$ cat config.mk
export PLATFORM = ihp-sg13g2
export DESIGN_NAME = cp_insert
export DESIGN_NICKNAME = d
export VERILOG_FILES = /design/src/rtl/ofdm_tx_pkg.sv /design/src/rtl/cp_insert_bank.sv /design/src/rtl/cp_insert.sv
export SDC_FILE = /design/constraint.sdc
export NUM_CORES = 2
export LEC_CHECK = 0
export BUFFER_PORTS_ARGS = -buffer_cell sg13g2_buf_4
export CAP_MARGIN = 10
export CORE_ASPECT_RATIO = 1.1
export CORE_UTILIZATION = 30
export CTS_BUF_LIST = sg13g2_buf_4
export DETAILED_ROUTE_END_ITERATION = 16
export MAX_ROUTING_LAYER = Metal4
export PLACE_DENSITY = 0.48
export RECOVER_POWER = 50
export SETUP_SLACK_MARGIN = 0.3
export SKIP_LAST_GASP = 1
export SYNTH_ARGS = -nofsm -noshare
export SYNTH_HDL_FRONTEND = slang
export SYNTH_SLANG_ARGS = --single-unit
$ cat constraint.sdc
create_clock -name clk -period 1.95 [get_ports clk]
set_input_delay 0.39 -clock clk [delete_from_list [all_inputs] [get_ports clk]]
set_output_delay 0.39 -clock clk [all_outputs]
set_load 0.1 [all_outputs]
$ cat src/rtl/ofdm_tx_pkg.sv
// Shared OFDM transmitter definitions: sample packing, symbol-size defaults and the CP-insert state encoding.
package ofdm_tx_pkg;

  localparam int SAMPLE_W = 16;
  localparam int DATA_W   = 2 * SAMPLE_W;
  localparam int RE_LSB   = 0;
  localparam int IM_LSB   = SAMPLE_W;

  localparam int NFFT_DEF = 64;
  localparam int NCP_DEF  = 16;

  typedef enum logic [1:0] {
    ST_FILL = 2'd0,
    ST_CP   = 2'd1,
    ST_SYM  = 2'd2
  } cp_state_e;

endpackage

$ cat src/rtl/cp_insert_bank.sv
// One symbol buffer: NFFT x DATA_W register array, synchronous write, combinational read.
// Latency: a write at edge t is visible on rdat in the following cycle.
// Backpressure: none; the owner decides when we is asserted.
module cp_insert_bank
  import ofdm_tx_pkg::*;
#(
  parameter int NFFT = NFFT_DEF,
  parameter int AW   = $clog2(NFFT)
) (
  input  logic              clk,
  input  logic              we,
  input  logic [AW-1:0]     waddr,
  input  logic [DATA_W-1:0] wdat,
  input  logic [AW-1:0]     raddr,
  output logic [DATA_W-1:0] rdat
);

  logic [DATA_W-1:0] mem [NFFT];

  always_ff @(posedge clk) begin
    if (we) mem[waddr] <= wdat;
  end

  assign rdat = mem[raddr];

endmodule

$ cat src/rtl/cp_insert.sv
// Cyclic-prefix inserter: buffers an NFFT-sample symbol, replays its last NCP samples then the whole symbol.
// Latency: first prefix sample on DAT_O one cycle after the last input sample is written.
// Backpressure: ACK_O low while no bank is free, ACK_I low freezes the output; CP_INSERT_PINGPONG_EN adds a second bank.
module cp_insert
  import ofdm_tx_pkg::*;
#(
  parameter int NFFT = NFFT_DEF,
  parameter int NCP  = NCP_DEF
) (
  input  logic              clk,
  input  logic              rst,
  input  logic [DATA_W-1:0] DAT_I,
  input  logic              WE_I,
  input  logic              STB_I,
  input  logic              CYC_I,
  output logic              ACK_O,
  output logic [DATA_W-1:0] DAT_O,
  output logic              WE_O,
  output logic              STB_O,
  output logic              CYC_O,
  input  logic              ACK_I
);

  localparam int AW = $clog2(NFFT);
`ifdef CP_INSERT_PINGPONG_EN
  localparam int NB = 2;
`else
  localparam int NB = 1;
`endif
  localparam logic [AW-1:0] CP_START  = AW'(NFFT - NCP);
  localparam logic [AW-1:0] LAST_SAMP = AW'(NFFT - 1);

  cp_state_e         state;
  logic [NB-1:0]     full;
  logic [NB-1:0]     set_full;
  logic [NB-1:0]     clr_full;
  logic              wr_bank;
  logic              rd_bank;
  logic              nxt_wr_bank;
  logic              nxt_rd_bank;
  logic              other_full;
  logic [AW-1:0]     wr_cnt;
  logic [AW-1:0]     rd_addr;
  logic [AW-1:0]     rd_addr_nxt;
  logic [DATA_W-1:0] rdat [NB];
  logic [DATA_W-1:0] rd_dat;
  logic              burst;
  logic              wr_acc;
  logic              sym_done;

  assign ACK_O  = ~rst & CYC_I & STB_I & WE_I & ~full[wr_bank];
  assign wr_acc = ACK_O;
  assign STB_O  = burst;
  assign WE_O   = burst;
  assign CYC_O  = burst;

  // The prefix always ends at NFFT-1, so a plain increment wraps into the body at address 0.
  assign rd_addr_nxt = burst ? rd_addr + 1'b1 : CP_START;
  assign rd_dat      = rdat[rd_bank];
  assign sym_done    = (state == ST_SYM) && ACK_I && (rd_addr == LAST_SAMP);

  assign set_full = (wr_acc && (wr_cnt == LAST_SAMP)) ? (NB'(1) << wr_bank) : '0;
  assign clr_full = sym_done ? (NB'(1) << rd_bank) : '0;

`ifdef CP_INSERT_PINGPONG_EN
  assign other_full  = full[~rd_bank];
  assign nxt_wr_bank = ~wr_bank;
  assign nxt_rd_bank = ~rd_bank;
`else
  assign other_full  = 1'b0;
  assign nxt_wr_bank = 1'b0;
  assign nxt_rd_bank = 1'b0;
`endif

  for (genvar b = 0; b < NB; b++) begin : g_bank
    cp_insert_bank #(.NFFT(NFFT), .AW(AW)) u_bank (
      .clk   (clk),
      .we    (wr_acc && (wr_bank == 1'(b))),
      .waddr (wr_cnt),
      .wdat  (DAT_I),
      .raddr (rd_addr_nxt),
      .rdat  (rdat[b])
    );
  end

  always_ff @(posedge clk) begin
    if (rst) begin
      state   <= ST_FILL;
      full    <= '0;
      wr_bank <= 1'b0;
      rd_bank <= 1'b0;
      wr_cnt  <= '0;
      rd_addr <= '0;
      DAT_O   <= '0;
      burst   <= 1'b0;
    end else begin
      full <= (full | set_full) & ~clr_full;

      if (wr_acc) begin
        wr_cnt <= wr_cnt + 1'b1;
        if (wr_cnt == LAST_SAMP) wr_bank <= nxt_wr_bank;
      end

      case (state)
        ST_SYM: begin
          if (ACK_I) begin
            if (rd_addr == LAST_SAMP) begin
              burst   <= 1'b0;
              rd_bank <= nxt_rd_bank;
              state   <= other_full ? ST_CP : ST_FILL;
            end else begin
              DAT_O   <= rd_dat;
              rd_addr <= rd_addr_nxt;
            end
          end
        end
        default: begin
          // CP entered with burst low is a back-to-back start: load the first prefix sample after the gap cycle.
          if (!burst) begin
            if (full[rd_bank]) begin
              state   <= ST_CP;
              burst   <= 1'b1;
              DAT_O   <= rd_dat;
              rd_addr <= rd_addr_nxt;
            end
          end else if (ACK_I) begin
            DAT_O   <= rd_dat;
            rd_addr <= rd_addr_nxt;
            if (rd_addr == LAST_SAMP) state <= ST_SYM;
          end
        end
      endcase
    end
  end

endmodule

==> flow_summary_export.csv <==
group,metric,value,unit
power_and_ir_drop,peakVddDrop,0.00851,V
yosys,dominantRegCellSynth,"sg13g2_dfrbpq_1",
global_route,grt_remaining_overflow,0,
power_and_ir_drop,seq_power_share,0.707,
layout,final-instance-count-excl-fill,12295,
critical_path,critical_path.slowest_cell,"sg13g2_dfrbpq_2",
yosys,synthesis.instances,8103,
global_route,first_pass_grt_wire_length,754000,µm
yosys,postSynthRegisterBits,2096,
placement,numPlacedInstances,11119,
sta,finalSetupViolCount,411,
routing,dr_total_vias,73549,
clocking,clock_sink_count,2096,
routing,postRouteWirelength,557000,µm
critical_path,worst_path_most_repeated_cell,"sg13g2_buf_1",
routing,firstDrtPassIters,6,
placement,place_area,214000,µm²
critical_path,cp_data_arrival_time,2.78,ns
sta,hold_violations,0,
layout,finish.instance_area,235000,µm²
job,maxCapViolCount,0,
power_and_ir_drop,p_comb_frac,0.021,
routing,vias_per_cell,5.98,
sta,finalSetupTns,-17.74,ns
power_and_ir_drop,switching_power,0.0134,W
yosys,mapped_avg_cell_area,23.0,µm²
global_route,use_metal3,0.169,
worst_hold_path,min_path_type,"in2reg",
floorplan,core_area,619000,µm²
sta,drv_fanout,1,
placement,count_of_buffers_inserted_at_the_top_level_ports,73,
placement,post_dp_hpwl,425000,µm
critical_path,worst_ep_required_time,2.60,ns
routing,avgRoutedWirePerCell,45.3,µm
placement,place.gp.congestion,0.584,
sta,worstMarginPinSlew,0.569,ns
sta,slew-limit-headroom,0.773,
sta,grt_setup_unrepaired,"true",
critical_path,highest_fanout_seen_on_the_critical_path,5,
critical_path,critPathBufInv,10,
global_route,initial_antenna_violation_count,26,
yosys,synth_top_area_frac,0.551,
sta,layout_worst_path_cycle_share,1.09,
floorplan,site_rows,218,
yosys,syn-cell-area,186000,µm²
floorplan,initial_utilization,0.301,
yosys,synthesis.yosys.warnings,1,
floorplan,count_of_inserted_tapcells,0,
outcome,outcome,"complete, but fails checks",
critical_path,cp_cell_sequence,"buf_1, xor2_1, buf_1, buf_1, buf_1, buf_2, buf_8, buf_16, buf_16, nand3b_1, o21ai_1, a221oi_1, buf_4, buf_1, o21ai_1, nand4_1, a22oi_1, a21oi_1",
sta,drv_slew,0,
clocking,cts_made_buffers,466,
critical_path,worstSetupPathType,"reg2reg",
routing,drtAntennaViolNets,0,
sta,min_period,2.13,ns
yosys,number_of_library_cell_types_mapped_by_synthesis,41,
power_and_ir_drop,p_int,0.0689,W
critical_path,largest_stage_delay_on_the_critical_path,0.23,ns
yosys,synthDominantAreaCellType,"sg13g2_dfrbpq_1",
critical_path,critical_path_startpoint_category,"flip-flop",
clocking,worstSkewPairLatency,0.80,ns
sta,hold-worst-slack,0.256,ns
clocking,tritoncts,"built",
power_and_ir_drop,sw_frac_of_total,0.163,
power_and_ir_drop,static-leakage-power,25500,nW
power_and_ir_drop,power_frac_clock,0.272,
global_route,grt-busiest-layer,"Metal2",
global_route,pin_count_of_the_biggest_net_entering_global_routing,9,
floorplan,die-height,861,µm
clocking,htree_num_levels,6,
clocking,clock_root_cell,"sg13g2_buf_4",
sta,finalWorstSetupSlack,-0.183,ns
yosys,ys_seq_area_frac,0.551,
layout,final_net_count,12017,
floorplan,design.portCount,74,
sta,skew,0.0647,ns
critical_path,cp-end-kind,"flip-flop",
yosys,yosys-top-cells-area,"sg13g2_dfrbpq_1, sg13g2_mux2_1, sg13g2_mux4_1",
floorplan,die-width,786,µm
global_route,number_of_global_route_vias_before_repair,77576,
global_route,fraction_of_metal4_tracks_used_by_global_routing,0.00363,
global_route,grtUsagemetal2,0.243,
sta,max_clock_freq,0.469,GHz
power_and_ir_drop,power_per_cell_area,350,nW/µm²
clocking,worst_setup_hold_path_clk_slew,0.05,ns
outcome,violations,"max-fanout violations, negative setup slack",
global_route,gr-usage-all-layers,0.141,
layout,drive_above_1_share,0.168,
routing,drt_iter0_markers,4265,
routing,drt_drc_violations_left,0,
clocking,cts_max_path_buffers,4,
layout,synthToLayoutAreaGrowth,26.3,%
critical_path,family_of_cells_with_the_greatest_summed_delay_on_the_critical_path,"buffers and inverters",
floorplan,floorplan.die_area,677000,µm²
## sequential cells by signal, summed over array words and instances (netlist names)
| register | count |
|---|---|
| CYC_O | 1 |
| DAT_O | 32 |
| full | 1 |
| g_bank.u_bank.mem | 2048 |
| rd_addr | 6 |
| state | 2 |
| wr_cnt | 6 |
## metrics by stage
step	total power (W)	utilization	setup slack (ns)
2_1_floorplan	0.0600	-	0.141
3_3_place_gp	0.0606	0.345	-0.651
3_5_place_dp	0.0606	0.345	-0.581
4_1_cts	0.0821	0.369	-0.189
5_1_grt	0.0842	0.380	-0.312
6_report	0.0823	0.380	-0.183
## per-layer routing
layer	routed length, µm	vias up
Metal3	252000	1479
Metal2	287000	35446
Metal4	17200	0
Metal1	-	36624
Metal5	0	-
## layout by cell type (no fill, tap or decap), types with 79 or more instances in the layout
cell type / instances
sg13g2_nand2b_1: 79
sg13g2_or2_1: 131
sg13g2_buf_2: 341
sg13g2_nor3_1: 81
sg13g2_tiehi: 2096
sg13g2_nand3_1: 172
sg13g2_buf_4: 811
sg13g2_buf_1: 922
sg13g2_mux2_1: 2315
sg13g2_buf_8: 383
sg13g2_inv_1: 301
sg13g2_a22oi_1: 136
sg13g2_buf_16: 282
sg13g2_dfrbpq_1: 2085
sg13g2_nor2_1: 294
sg13g2_a221oi_1: 141
sg13g2_a21oi_1: 194
sg13g2_o21ai_1: 548
sg13g2_nand2_1: 319
sg13g2_mux4_1: 141
## cell usage after synthesis, types with 2 or more instances
master and n:
sg13g2_a21o_1 48, sg13g2_a21oi_1 211, sg13g2_a21oi_2 2, sg13g2_a221oi_1 141
sg13g2_a22oi_1 136, sg13g2_and2_1 33, sg13g2_and3_1 11, sg13g2_and4_1 4
sg13g2_buf_1 296, sg13g2_buf_16 17, sg13g2_buf_2 211, sg13g2_buf_4 257
sg13g2_buf_8 163, sg13g2_dfrbpq_1 2096, sg13g2_inv_1 121, sg13g2_inv_2 3
sg13g2_mux2_1 2320, sg13g2_mux4_1 141, sg13g2_nand2_1 361, sg13g2_nand2_2 6
sg13g2_nand2b_1 80, sg13g2_nand3_1 172, sg13g2_nand3b_1 16, sg13g2_nand4_1 50
sg13g2_nor2_1 324, sg13g2_nor2_2 15, sg13g2_nor2b_1 21, sg13g2_nor2b_2 7
sg13g2_nor3_1 93, sg13g2_nor3_2 2, sg13g2_nor4_1 19, sg13g2_o21ai_1 548
sg13g2_or2_1 131, sg13g2_or3_1 29, sg13g2_or4_1 5, sg13g2_xnor2_1 5
sg13g2_xor2_1 4
## kinds of logic (layout without fill, tap and decap cells)
logic type,after synthesis,count (layout),share of synthesized area
compound gates,1086,1086,0.0593
buf+inv,1068,3156,0.0703
flops,2096,2096,0.551
xor+xnor,9,9,0.000702
other cells,1,2105,0.0000390
simple gates,1382,1382,0.0632
mux,2461,2461,0.255
## tightest hold or removal path: cells and delay by family
kind / cells / cell delay [ns]
muxes: 1 / 0.11
buffers and inverters: 2 / 0.48
## final cells by class
class / count / area, µm²
Antenna cell: 9 / 49.0
Fill cell: 37680 / 383000
Tie cell: 2096 / 15200
Inverter: 124 / 680
Clock buffer: 521 / 7560
Multi-Input combinational cell: 4938 / 71000
Sequential cell: 2096 / 103000
Clock inverter: 254 / 1540
Timing Repair Buffer: 2257 / 36500
## worst paths after layout
path | slack, ns | cells after the start | start | endpoint
setup reg to reg | -0.18 | 18 | rd_addr[0] | DAT_O[15]
setup / recovery | -0.18 | 18 | rd_addr[0] | DAT_O[15]
hold reg to reg | 0.31 | 2 | g_bank[0].u_bank.mem[53][7] | g_bank[0].u_bank.mem[53][7]
hold / removal | 0.26 | 3 | DAT_I[11] | g_bank[0].u_bank.mem[39][11]
## repair_timing
item                                    in CTS  in global routing
pin swaps                                  163                124
endpoints found under the hold margin      799                  9
endpoints found under the setup margin    2086               2122
cloned                                       0                  0
hold buffers                                34                  5
gates resized for setup                    431                403
setup buffers                              145                208
## power by group through the flow
stage / combinational [W] / clock (W) / sequential (W)
2_1_floorplan: 0.00106 / 0 / 0.0590
3_3_place_gp: 0.00156 / 0 / 0.0590
3_5_place_dp: 0.00157 / 0 / 0.0590
4_1_cts: 0.00164 / 0.0222 / 0.0582
5_1_grt: 0.00194 / 0.0241 / 0.0581
6_report: 0.00173 / 0.0224 / 0.0582
(Power assumes the default switching activity.)
